<file path="config.mk">
export PLATFORM = ihp-sg13g2
export DESIGN_NAME = twostage_encryption_otp
export DESIGN_NICKNAME = d
export VERILOG_FILES = /design/src/rtl/otp_pkg.sv /design/src/rtl/otp_keystream.sv /design/src/rtl/twostage_encryption_otp.sv
export SDC_FILE = /design/constraint.sdc
export NUM_CORES = 1
export LEC_CHECK = 0
export BUFFER_PORTS_ARGS = -buffer_cell sg13g2_buf_4
export CELL_PAD_IN_SITES_DETAIL_PLACEMENT = 1
export CELL_PAD_IN_SITES_GLOBAL_PLACEMENT = 2
export CORE_MARGIN = 20
export CORE_UTILIZATION = 30
export DETAILED_ROUTE_END_ITERATION = 8
export PLACE_DENSITY_LB_ADDON = 0.1
export SLEW_MARGIN = 20
export SYNTH_ARGS = -nofsm -noshare
export SYNTH_HDL_FRONTEND = slang
export SYNTH_SLANG_ARGS = --single-unit
export TNS_END_PERCENT = 50
</file>
<file path="constraint.sdc">
create_clock -name clk -period 6.9 [get_ports clk]
set_input_delay 1.725 -clock clk [delete_from_list [all_inputs] [get_ports clk]]
set_output_delay 1.725 -clock clk [all_outputs]
set_load 0.01 [all_outputs]
</file>
<file path="src/rtl/otp_pkg.sv">
// ============================================================================
// Module  : otp_pkg
// Purpose : Shared constants and cipher primitives for the two-stage OTP
//           encryptor/decryptor pair (data width, default seed, LFSR taps,
//           bit reversal, LFSR step, encrypt and decrypt stage functions).
// Revision: 1.0 - initial release
// ============================================================================
`default_nettype none

package otp_pkg;

   localparam int          C_WIDTH        = 64;
   localparam logic [63:0] C_DEFAULT_SEED = 64'h0000_0000_0000_0001;

   // Feedback taps of the 64-bit keystream LFSR
   localparam int C_TAP_A = 63;
   localparam int C_TAP_B = 62;
   localparam int C_TAP_C = 60;
   localparam int C_TAP_D = 59;

   function automatic logic [63:0] rev64(input logic [63:0] x);
      logic [63:0] r;
      for (int i = 0; i < 64; i++) begin
         r[i] = x[63-i];
      end
      return r;
   endfunction

   function automatic logic [63:0] lfsr_next(input logic [63:0] k);
      return {k[62:0], k[C_TAP_A] ^ k[C_TAP_B] ^ k[C_TAP_C] ^ k[C_TAP_D]};
   endfunction

   // Encrypt stage; exact inverse of dec_stage for the same key
   function automatic logic [63:0] enc_stage(input logic [63:0] x, input logic [63:0] k);
      return rev64(~rev64(x ^ k));
   endfunction

   function automatic logic [63:0] dec_stage(input logic [63:0] c, input logic [63:0] k);
      return rev64(~rev64(c)) ^ k;
   endfunction

endpackage

`default_nettype wire

</file>
<file path="src/rtl/otp_keystream.sv">
// ============================================================================
// Module  : otp_keystream
// Purpose : 64-bit LFSR keystream. Presents the current state K_n and the next
//           state K_n+1; advances by two steps when i_adv is high.
//           Optional reload port when KEY_RELOAD_EN is defined.
// Revision: 1.0 - initial release
// ============================================================================
`default_nettype none

module otp_keystream
   import otp_pkg::*;
#(
   parameter logic [63:0] SEED = C_DEFAULT_SEED
) (
   input  logic        clk,
   input  logic        rst,
   input  logic        i_adv,
`ifdef KEY_RELOAD_EN
   input  logic        i_load,
   input  logic [63:0] i_seed,
`endif
   output logic [63:0] o_k0,
   output logic [63:0] o_k1
);

   logic [63:0] r_state;
   logic [63:0] w_k1;

   assign w_k1 = lfsr_next(r_state);
   assign o_k0 = r_state;
   assign o_k1 = w_k1;

   // LFSR state: restart at SEED, optional reload, two steps per consumed key pair
   always_ff @(posedge clk or posedge rst) begin
      if (rst) begin
         r_state <= SEED;
`ifdef KEY_RELOAD_EN
      end else if (i_load) begin
         // A zero seed would lock the LFSR, so fall back to SEED
         r_state <= (i_seed == 64'd0) ? SEED : i_seed;
`endif
      end else if (i_adv) begin
         r_state <= lfsr_next(w_k1);
      end
   end

endmodule

`default_nettype wire

</file>
<file path="src/rtl/twostage_encryption_otp.sv">
// ============================================================================
// Module  : twostage_encryption_otp
// Purpose : Two-stage registered OTP encryptor with internal LFSR keystream
//           and valid/ready handshake on both sides (full backpressure).
//           chiper = plain ^ K_n ^ K_n+1.
//           Optional macro KEY_RELOAD_EN adds key_load/key_seed reload ports.
// Revision: 1.0 - initial release
// ============================================================================
`default_nettype none

module twostage_encryption_otp
   import otp_pkg::*;
#(
   parameter logic [63:0] SEED  = C_DEFAULT_SEED,
   parameter int          WIDTH = 64
) (
   input  logic             clk,
   input  logic             rst,
   input  logic             in_valid,
   output logic             in_ready,
   input  logic [WIDTH-1:0] plain,
   output logic             out_valid,
   input  logic             out_ready,
`ifdef KEY_RELOAD_EN
   input  logic             key_load,
   input  logic [63:0]      key_seed,
`endif
   output logic [WIDTH-1:0] chiper
);

   generate
      if (WIDTH != C_WIDTH) begin : g_bad_width
         $error("twostage_encryption_otp: WIDTH must be 64");
      end
      if (SEED == 64'd0) begin : g_bad_seed
         $error("twostage_encryption_otp: SEED must be nonzero");
      end
   endgenerate

   logic [63:0] w_ka;
   logic [63:0] w_kb;
   logic        w_accept;
   logic        w_s1_adv;
   logic        w_in_ready;

   logic [63:0] r_s1_data;
   logic [63:0] r_s1_key;
   logic        r_s1_valid;
   logic [63:0] r_s2_data;
   logic        r_s2_valid;

   // s1 moves on whenever s2 is empty or is being drained this cycle
   assign w_s1_adv = r_s1_valid && (!r_s2_valid || out_ready);

`ifdef KEY_RELOAD_EN
   assign w_in_ready = !rst && !key_load && (!r_s1_valid || w_s1_adv);
`else
   assign w_in_ready = !rst && (!r_s1_valid || w_s1_adv);
`endif

   assign w_accept  = in_valid && w_in_ready;
   assign in_ready  = w_in_ready;
   assign out_valid = r_s2_valid;
   assign chiper    = r_s2_data;

   otp_keystream #(
      .SEED (SEED)
   ) u_keystream (
      .clk    (clk),
      .rst    (rst),
      .i_adv  (w_accept),
`ifdef KEY_RELOAD_EN
      .i_load (key_load),
      .i_seed (key_seed),
`endif
      .o_k0   (w_ka),
      .o_k1   (w_kb)
   );

   // Stage 1: encrypt with Kb on accept and carry Ka along for stage 2
   always_ff @(posedge clk or posedge rst) begin
      if (rst) begin
         r_s1_data  <= '0;
         r_s1_key   <= '0;
         r_s1_valid <= 1'b0;
      end else if (w_accept) begin
         r_s1_data  <= enc_stage(plain, w_kb);
         r_s1_key   <= w_ka;
         r_s1_valid <= 1'b1;
      end else if (w_s1_adv) begin
         r_s1_valid <= 1'b0;
      end
   end

   // Stage 2: encrypt with the carried Ka; data holds while stalled
   always_ff @(posedge clk or posedge rst) begin
      if (rst) begin
         r_s2_data  <= '0;
         r_s2_valid <= 1'b0;
      end else if (w_s1_adv) begin
         r_s2_data  <= enc_stage(r_s1_data, r_s1_key);
         r_s2_valid <= 1'b1;
      end else if (r_s2_valid && out_ready) begin
         r_s2_valid <= 1'b0;
      end
   end

endmodule

`default_nettype wire

</file>
Word-level counts from Yosys, hierarchy flattened
Index checks and enable logic that the tools add are counted.
W data, S select, Z words.
- mux-type cells: 4
- bitwise gates (word level): 10
- reductions and logical operators: 11
- operators with widths (cell ; number):
    $not A64 Y64 ; 2
    $xor A64 B64 Y64 ; 2
    $xor A1 B1 Y1 ; 6
    $logic_and A1 B1 Y1 ; 4
    $mux W1 ; 4
    $reduce_bool A2 Y1 ; 2
    $logic_not A1 Y1 ; 3
    $logic_or A1 B1 Y1 ; 2
- register bits after elaboration: 258
- output and inout bits: 66

Longest topological paths before layout
Gate-level depths: netlist (run 1).
- depth after elaboration: 7
- depth in mapped cells: 7
- mapped depth without buffers: 4

Modules after synthesis
A second synthesis (run 1) with hierarchy kept.
- cell total of the unflattened synthesis: 750
- area, all modules: 20353.9 sq um
- modules (own cells, without submodules) (module ; instances ; cells each ; area each (sq um)):
    twostage_encryption_otp ; 1 ; 545 ; 15402.4
    otp_keystream ; 1 ; 205 ; 4951.5

Least setup slack after synthesis (run 1)
Ideal clock, no wire load.
- kind: input port to output port
- start: input port rst
- end: output port in_ready
- data arrival time: 4.970 ns
- required time: 5.175 ns
- setup slack: 0.205 ns
- cell stages on the path: 2
- path buffers: 0
- path through: inv_1 and2_1
- longest elaborated chain between the ends: 2
- RTL lines (what ; RTL line ; text):
    from (decl) ; twostage_encryption_otp.sv:18 ; input logic rst,
    $logic_not A1 Y1 (no line) ; - ;
    $logic_and A1 B1 Y1 ; twostage_encryption_otp.sv:58 ; assign w_in_ready = !rst && (!r_s1_valid || w_s1_adv);
    to (decl) ; twostage_encryption_otp.sv:20 ; output logic in_ready,
Every way passes these cells.

Final worst setup path (run 1)
- start: input port out_ready
- end: output port in_ready
- longest elaborated chain between the ends: 4
- RTL lines (what ; RTL line ; text):
    from (decl) ; twostage_encryption_otp.sv:23 ; input logic out_ready,
    $logic_or A1 B1 Y1 ; twostage_encryption_otp.sv:53 ; assign w_s1_adv = r_s1_valid && (!r_s2_valid || out_ready);
    $logic_and A1 B1 Y1 ; twostage_encryption_otp.sv:53 ;
    $logic_or A1 B1 Y1 ; twostage_encryption_otp.sv:58 ;
    $logic_and A1 B1 Y1 ; twostage_encryption_otp.sv:58 ;
Every way passes these cells.

==> flow_summary.json, run 1 <==
{
  "fin_setup_tns_ps": 0,
  "max_stage_delay_ps": 140,
  "io_buffers": 133,
  "cts_tree": "built",
  "die_w_um": 271,
  "peakVddDrop_v": 0.00180,
  "synth.distinct_cells": 17,
  "wl_per_cell_um": 32.1,
  "worst_setup_path_start_kind": "input port",
  "cts-buffers-inserted": 49,
  "cp.arrival_ps": 2120,
  "setup_viol_count_final": 0,
  "core_sq_um": 52300,
  "drtAntennaViolNets": 0,
  "drt_pre_antenna_iters": 4,
  "yosys.area_share.simple_pct": 7.73,
  "skew_ps": 10.4,
  "clk_latency_ps": 370,
  "cts.repair.resized": 0,
  "synth_top_area_cell": "dfrbpq_1",
  "synth_comb_area_leader": "XOR/XNOR gates",
  "hold_class": "flip-flop to flip-flop",
  "synth-seq-cells": 196,
  "holdBufCountCts": 0,
  "worstSetupPathType": "input port to primary output",
  "max_slew.worst_pin.slew_ps": 346,
  "drc_errors": 0,
  "rows": 60,
  "end_kind": "primary output",
  "fin_nets": 996,
  "vias": 5473,
  "vias_per_cell": 5.88,
  "grtUsageTotal_pct": 5.44,
  "cp_cell_sequence": "buf_4 -> nand3b_1 -> and2_1 -> buf_4",
  "hpwlAfterDp_mm": 23.4,
  "cp_num_buf_inv": 2,
  "ios": 134,
  "syn_area_sq_um": 16000,
  "ctsHtreeMaxLevel": 5,
  "drv_cap": 0,
  "synthXorXnorAreaFrac_pct": 12.1,
  "grt_pass1_vias": 6434,
  "violations": "max-fanout violations",
  "path_clk_slew_ps": 30,
  "period_needed_ps": 3840,
  "first_iter_violations": 125,
  "slowest_stage": "nand3b_1",
  "cts_sinks": 196,
  "grt_max_degree": 17,
  "hold_violations": 0,
  "die_h_um": 271,
  "crit_family": "simple AND/OR/NAND/NOR gates",
  "synth_top_area_share_pct": 60.1,
  "grt_setup_unrepaired": "no",
  "p_leak_nw": 2150,
  "gp_congestion": 0.501,
  "ys_seq_area_share_pct": 60.1,
  "grt_pass1_wl_mm": 46.1,
  "die-area_sq_um": 73300,
  "status": "finished with violations",
  "yosysWarnings": 1,
  "fmax_mhz": 260,
  "totalWireLength_mm": 29.9,
  "crit_top_cell": "buf_4",
  "synthTopCellsByArea": "dfrbpq_1, xor2_1, o21ai_1",
  "start_util_pct": 30.6,
  "final_max_slew_viol_count": 0,
  "power_density_nw_per_um2": 181,
  "synth_compound_gate_area_share_pct": 7.38,
  "taps": 0,
  "drive_gt1_share_pct": 26.3,
  "drv_fanout": 1,
  "synth.area.mux_share_pct": 7.26,
  "clockBufferDepth": 3,
  "synthToLayoutAreaGrowth_pct": 19.9,
  "fin_crit_sh_pct": 55.7,
  "antenna_found_initial": 0,
  "clk_root_buffer_cell": "buf_8",
  "postCtsSetupBuffers": 0,
  "slew-limit-headroom_pct": 86.2,
  "syn_avg_cell_area_sq_um": 22.8,
  "worstPathRequired_ps": 5180,
  "syn_nets": 770,
  "diodes": 0,
  "power_mw": 3.47,
  "grt_overflow": 0,
  "synthCells": 702,
  "path_max_fanout": 3
}
==> through the flow <==
stage               area, sq um  hold slack (ps)  setup slack (ps)  cells  util, %
floorplan                 16000              270               205    702        -
global placement          17600              276              3060    877     33.8
detailed placement        17600              279              3060    877     33.8
CTS                       19200              286              3060    930     36.7
global route              19200              297              3020    930     36.7
finish                    19200              282              3060    930     36.7
==> cell type report <==
class	count	area (sq um)
fill	3429	33100
sequential	196	9600
multi-input combinational	464	5510
timing repair buffer	216	2530
clock buffer	49	1500
clock inverter	4	21.8
inverter	1	5.44
==> worst min-delay path: stages (launching register included) <==
cell,delay [ps]
dfrbpq_1,170
nand2_1,40
o21ai_1,40
==> per-layer routing <==
metal	vias up	routed length (um)	track usage, %
Metal5	-	0	0
Metal4	0	26	0
Metal3	6	13700	9.16
Metal2	2515	16200	13.0
Metal1	2952	-	-
==> cell usage in the layout, fill, tap and decap left out <==
cell        n
nand2_1    69
buf_4     133
buf_8      33
xor2_1    128
dfrbpq_1  196
nand3b_1    1
nand2b_1    2
buf_16     16
xnor2_1     5
and2_1      1
buf_1      83
nand3_1     1
inv_1       5
nand2_2    63
o21ai_1   130
mux2_1     64
==> Yosys cell counts <==
cell and number:
nand2_1 69, inv_1 1, and2_1 1, nand3_1 1, xnor2_1 5, nand2b_1 2, o21ai_1 130, buf_4 2
buf_1 3, buf_2 14, nand2_2 63, nand3b_1 1, dfrbpq_1 196, mux2_1 64, buf_16 8, xor2_1 128
buf_8 14
==> logic make-up after synthesis <==
logic type / Yosys count
xor gates and xnor gates: 133
and+or+nand+nor: 137
muxes: 64
DFF: 196
AOI/OAI and AO/OA: 130
buffers and inverters: 42
==> sequential cells by signal, indices dropped and copies added, names as in the netlist <==
name / flops
u_keystream.o_k0: 2
r_s1_key: 64
out_valid: 1
chiper: 64
r_s1_valid: 1
r_s1_data: 64
==> worst paths after layout <==
kind / startpoint / end / slack [ps] / cells past startpoint
max: out_ready / in_ready / 3060 / 4
min: chiper[35] / chiper[35] / 280 / 2
max reg2reg: out_valid / r_s1_key[27] / 4900 / 9
min reg2reg: chiper[35] / chiper[35] / 280 / 2
max in group asynchronous: rst / r_s1_data[11] / 3950 / 8
min in group asynchronous: rst / r_s1_data[54] / 1820 / 3
==> report_power, final <==
group,total [mW],switching [mW],internal [mW]
Combinational,0.461,0.198,0.263
Sequential,1.97,0.124,1.85
Clock,1.04,0.348,0.690
Total,3.47,0.669,2.80
(Power assumes the default switching activity.)
==> inputs of run 2 (changes only) <==
clock period = 3.6 ns   (was 6.9 ns; I/O delays follow)
==> flow_summary.json, run 2 (synthesis gave the netlist of run 1 again) <==
{
  "status": "finished with violations",
  "violations": "max-fanout violations",
  "peakVddDrop_v": 0.00410,
  "fmax_mhz": 425,
  "postCtsSetupBuffers": 0,
  "cp_num_buf_inv": 4,
  "worstSetupPathType": "input port to primary output",
  "cp_cell_sequence": "buf_4 -> inv_2 -> buf_1 -> and2_1 -> buf_4",
  "hold_class": "flip-flop to flip-flop",
  "final_max_slew_viol_count": 0,
  "skew_ps": 5.18,
  "first_iter_violations": 208,
  "crit_top_cell": "buf_4",
  "die_h_um": 271,
  "clk_root_buffer_cell": "buf_8",
  "ios": 134,
  "fin_area_sq_um": 19200,
  "setup_viol_count_final": 0,
  "wl_per_cell_um": 31.6,
  "die-area_sq_um": 73300,
  "layout_common_cells": "dfrbpq_1, buf_4, o21ai_1, xor2_1, buf_1",
  "fin_nets": 1002,
  "drc_errors": 0,
  "clockBufferDepth": 3,
  "slew-limit-headroom_pct": 83.9,
  "start_util_pct": 30.6,
  "path_max_fanout": 8,
  "drt_pre_antenna_iters": 4,
  "clk_latency_ps": 380,
  "synthToLayoutAreaGrowth_pct": 20.4,
  "hold_violations": 0,
  "core_sq_um": 52300,
  "vias_per_cell": 5.84,
  "worst_setup_path_start_kind": "input port",
  "gp_congestion": 0.497,
  "totalWireLength_mm": 29.6,
  "cts.repair.resized": 0,
  "ctsHtreeMaxLevel": 5,
  "grt_max_degree": 17,
  "drive_gt1_share_pct": 26.6,
  "antenna_found_initial": 0,
  "max_stage_delay_ps": 200,
  "hpwlAfterDp_mm": 23.0,
  "drtAntennaViolNets": 0,
  "p_leak_nw": 2150,
  "cts_sinks": 196,
  "crit_family": "buffers and inverters",
  "fin_crit_sh_pct": 65.4,
  "diodes": 0,
  "worstPathRequired_ps": 2700,
  "grtUsageTotal_pct": 5.50,
  "power_density_nw_per_um2": 345,
  "io_buffers": 133,
  "fin_setup_tns_ps": 0,
  "grt_pass1_vias": 6480,
  "path_clk_slew_ps": 30,
  "die_w_um": 271,
  "vias": 5462,
  "grt_setup_unrepaired": "no",
  "slowest_stage": "buf_1",
  "holdBufCountCts": 0,
  "cts-buffers-inserted": 49,
  "drv_cap": 0,
  "layout_commonest_cell": "dfrbpq_1",
  "max_slew.worst_pin.slew_ps": 403,
  "grt_overflow": 0,
  "grt_pass1_wl_mm": 46.4,
  "place_area_sq_um": 17700,
  "cts_tree": "built",
  "taps": 0,
  "cp.arrival_ps": 1460,
  "drv_fanout": 1,
  "rows": 60,
  "end_kind": "primary output",
  "period_needed_ps": 2360
}
## run 2: cell types whose count changed in the layout (fill, tap and decap cells not counted), sizes merged
| cell | change |
|---|---|
| buf | +6 |
## run 2: per-stage QoR
step | setup slack, ps | utilization [%] | total power [mW] | std cells | hold slack (ps)
after floorplan | 73.2 | - | 4.24 | 702 | 270
after global placement | 1200 | 33.9 | 4.70 | 883 | 275
after detailed placement | 1220 | 33.9 | 4.72 | 883 | 280
after CTS | 1220 | 36.8 | 6.74 | 936 | 289
after global routing | 1190 | 36.8 | 6.94 | 936 | 299
final | 1240 | 36.8 | 6.64 | 936 | 282
## run 2: final timing paths
path	startpoint	endpoint	slack, ps	cells after the start
max in group asynchronous	rst	r_s1_key[57]	1670	7
worst min-delay path	chiper[32]	chiper[32]	280	2
min in group asynchronous	rst	chiper[21]	940	3
worst max register to register	out_valid	r_s1_key[12]	2130	6
worst min register to register	chiper[32]	chiper[32]	280	2
worst max-delay path	rst	in_ready	1240	5
## run 2: per-layer routing
layer,GRT usage [%],wire length [um]
Metal5,0,0
Metal4,0,13
Metal3,8.85,13100
Metal2,13.6,16500
## run 2: worst register-to-register path, stage by stage (launching register included)
cell and delay [ps]:
dfrbpq_1 200, nand3b_1 160, nand3_1 240, buf_8 150
buf_1 170, buf_1 240, mux2_1 210
## run 2: cell type report
| cell class | count | area [sq um] |
|---|---|---|
| Clock buffer | 49 | 1500 |
| Timing Repair Buffer | 222 | 2600 |
| Fill cell | 3414 | 33000 |
| Clock inverter | 4 | 21.8 |
| Multi-Input combinational cell | 464 | 5510 |
| Sequential cell | 196 | 9600 |
| Inverter | 1 | 7.26 |
## run 2: power breakdown
group	total, mW	internal, mW	switching [mW]
clock	1.99	1.32	0.663
sequential	3.77	3.54	0.236
combinational	0.882	0.507	0.375
==> inputs of run 3 (changes only) <==
ABC_AREA = 1   (was default)
clock period = 2.2 ns   (was 3.6 ns; I/O delays follow)
==> flow_summary.json, run 3 <==
{
  "path_max_fanout": 3,
  "drtAntennaViolNets": 0,
  "clk_latency_ps": 380,
  "grt_overflow": 0,
  "yosysWarnings": 1,
  "reg2reg_depth": 8,
  "p_sw_mw": 2.66,
  "dp_slack_ps": 383,
  "fin_area_sq_um": 19600,
  "fmax_mhz": 677,
  "violations": "max-fanout violations",
  "ys_seq_area_share_pct": 58.9,
  "yosys_most_used_dff": "dfrbpq_1",
  "diodes": 0,
  "io_buffers": 133,
  "top_usage_layer": "Metal2",
  "place_area_sq_um": 18100,
  "worstSetupPathType": "input port to primary output",
  "ios": 134,
  "synth_top_area_share_pct": 58.9,
  "fin_setup_tns_ps": 0,
  "cp-startpoint": "out_ready",
  "wl_per_cell_um": 29.5,
  "drt_pre_antenna_iters": 4,
  "stdcell_count": 1066,
  "hp-start": "r_s1_data[17]",
  "period_needed_ps": 1480,
  "clk_root_buffer_cell": "buf_8",
  "start_util_pct": 30.9,
  "vias_per_cell": 5.71,
  "die_h_um": 273,
  "yosysMostFrequentCell": "dfrbpq_1",
  "clockBufferDepth": 3,
  "slew-limit-headroom_pct": 89.7,
  "area.sequential_sq_um": 9600,
  "synth_top_area_cell": "dfrbpq_1",
  "layout_setup_ws_ps": 723,
  "hold_class": "flip-flop to flip-flop",
  "worst_setup_path_start_kind": "input port",
  "gp_congestion": 0.488,
  "drive_gt1_share_pct": 24.5,
  "status": "finished with violations",
  "cp.arrival_ps": 930,
  "core_sq_um": 52800,
  "switching_share_pct": 21.7,
  "final_max_slew_viol_count": 0,
  "max_stage_delay_ps": 120,
  "hold_violations": 0,
  "max_slew.worst_pin.slew_ps": 259,
  "grt_util_metal4_pct": 0,
  "cts_tree": "built",
  "vias": 6082,
  "antenna_found_initial": 0,
  "fill_cells": 3547,
  "grt_setup_unrepaired": "no",
  "cts-buffers-inserted": 49,
  "multi_input_area_sq_um": 5440,
  "skew_ps": 13.1,
  "path_clk_slew_ps": 30,
  "pwr-share-seq_pct": 55.9,
  "synthTopCellsByArea": "dfrbpq_1, xor2_1, o21ai_1",
  "die_w_um": 273,
  "grtUsageTotal_pct": 5.63,
  "p_leak_nw": 2140,
  "fin_util_pct": 37.1,
  "synthTopCellsByCount": "dfrbpq_1, xor2_1, o21ai_1",
  "intPower_mw": 9.60,
  "synthCells": 815,
  "drc_errors": 0,
  "fin_crit_sh_pct": 67.1,
  "synth-seq-cells": 196,
  "slowest_stage": "and2_2",
  "synth.distinct_cells": 18,
  "cts.repair.resized": 0,
  "holdBufCountCts": 0,
  "grt_pass1_vias": 6988,
  "crit_top_cell": "buf_4",
  "fin_nets": 1132,
  "first_iter_violations": 202,
  "syn_nets": 883,
  "drv_cap": 0,
  "layout_commonest_cell": "dfrbpq_1",
  "grt_use_metal2_pct": 13.8,
  "cts_sinks": 196,
  "hpwlAfterDp_mm": 24.4,
  "rows": 60,
  "worstPathRequired_ps": 1650,
  "grt_pass1_wl_mm": 48.6,
  "min_path_cells": 2,
  "end_kind": "primary output",
  "grt_max_degree": 17,
  "syn_area_sq_um": 16300,
  "grtUsagemetal3_pct": 9.15,
  "peakVddDrop_v": 0.0200,
  "setup_viol_count_final": 0,
  "syn_avg_cell_area_sq_um": 20.0,
  "cp_cell_sequence": "buf_4 -> inv_4 -> nand3_1 -> and2_2 -> buf_4",
  "postCtsSetupBuffers": 0,
  "totalWireLength_mm": 31.5,
  "ctsHtreeMaxLevel": 5,
  "dpl.cell_count": 1013,
  "power_density_nw_per_um2": 626,
  "layout_common_cells": "dfrbpq_1, buf_4, xor2_1, o21ai_1, buf_1",
  "clockPowerShare_pct": 26.8,
  "die-area_sq_um": 74600,
  "drv_fanout": 1,
  "power_frac_comb_pct": 17.4,
  "synthToLayoutAreaGrowth_pct": 20.2,
  "r2r_start": "out_valid",
  "taps": 0
}
## run 3: cell types whose count changed after synthesis, moves of 6 or more
cell     previous run  this run
a21oi_1             0        96
buf_2              14        20
inv_1               1        36
mux2_1             64         0
nand2_1            69        44
nor2_1              0        95
o21ai_1           130        98
## run 3: final cells by class
class	instances	area share, %
flip-flops and latches	196	49.0
multi-input cells	534	27.8
repair buffers	246	14.4
clock buffers	49	7.68
inverters	37	1.08
clock inverters	4	0.111
## run 3: stage by stage
step / hold WS, ps / power, mW
finish: 295 / 12.3
global route: 304 / 12.9
floorplan: 275 / 7.98
detailed placement: 290 / 9.10
global placement: 287 / 9.06
CTS: 298 / 12.4
## run 3: kinds of logic (layout without fill, tap and decap cells)
| kind of cell | count (synthesis) | in the layout | share of synthesized area [%] |
|---|---|---|---|
| AOI/OAI and AO/OA | 195 | 195 | 10.9 |
| xor gates and xnor gates | 134 | 134 | 11.9 |
| buffers and inverters | 85 | 336 | 7.71 |
| and+or+nand+nor | 205 | 205 | 10.6 |
| DFF | 196 | 196 | 58.9 |
## run 3: power by group through the flow
| stage | clock, mW | combinational, mW | sequential (mW) |
|---|---|---|---|
| after floorplan | 0 | 1.17 | 6.81 |
| after global placement | 0 | 2.15 | 6.90 |
| after detailed placement | 0 | 2.19 | 6.91 |
| after CTS | 3.35 | 2.20 | 6.89 |
| after global routing | 3.50 | 2.39 | 6.97 |
| final | 3.28 | 2.13 | 6.85 |
## run 3: critical path, delay by kind of cell
| kind | cells | cell delay [ps] |
|---|---|---|
| AND/OR/NAND/NOR | 2 | 200 |
| buffers and inverters | 3 | 160 |
## run 3: metal layers
layer | up-vias | routed length (um)
Metal5 | - | 0
Metal4 | 0 | 29
Metal3 | 4 | 14100
Metal2 | 2767 | 17400
Metal1 | 3311 | -
## run 3: worst paths after layout
path                                       to  slack, ps
min in group asynchronous          chiper[51]        570
max in group asynchronous       r_s1_data[23]        820
worst min register to register  r_s1_data[17]        290
worst max-delay path                 in_ready        720
worst max register to register  r_s1_data[62]        900
worst min-delay path            r_s1_data[17]        290
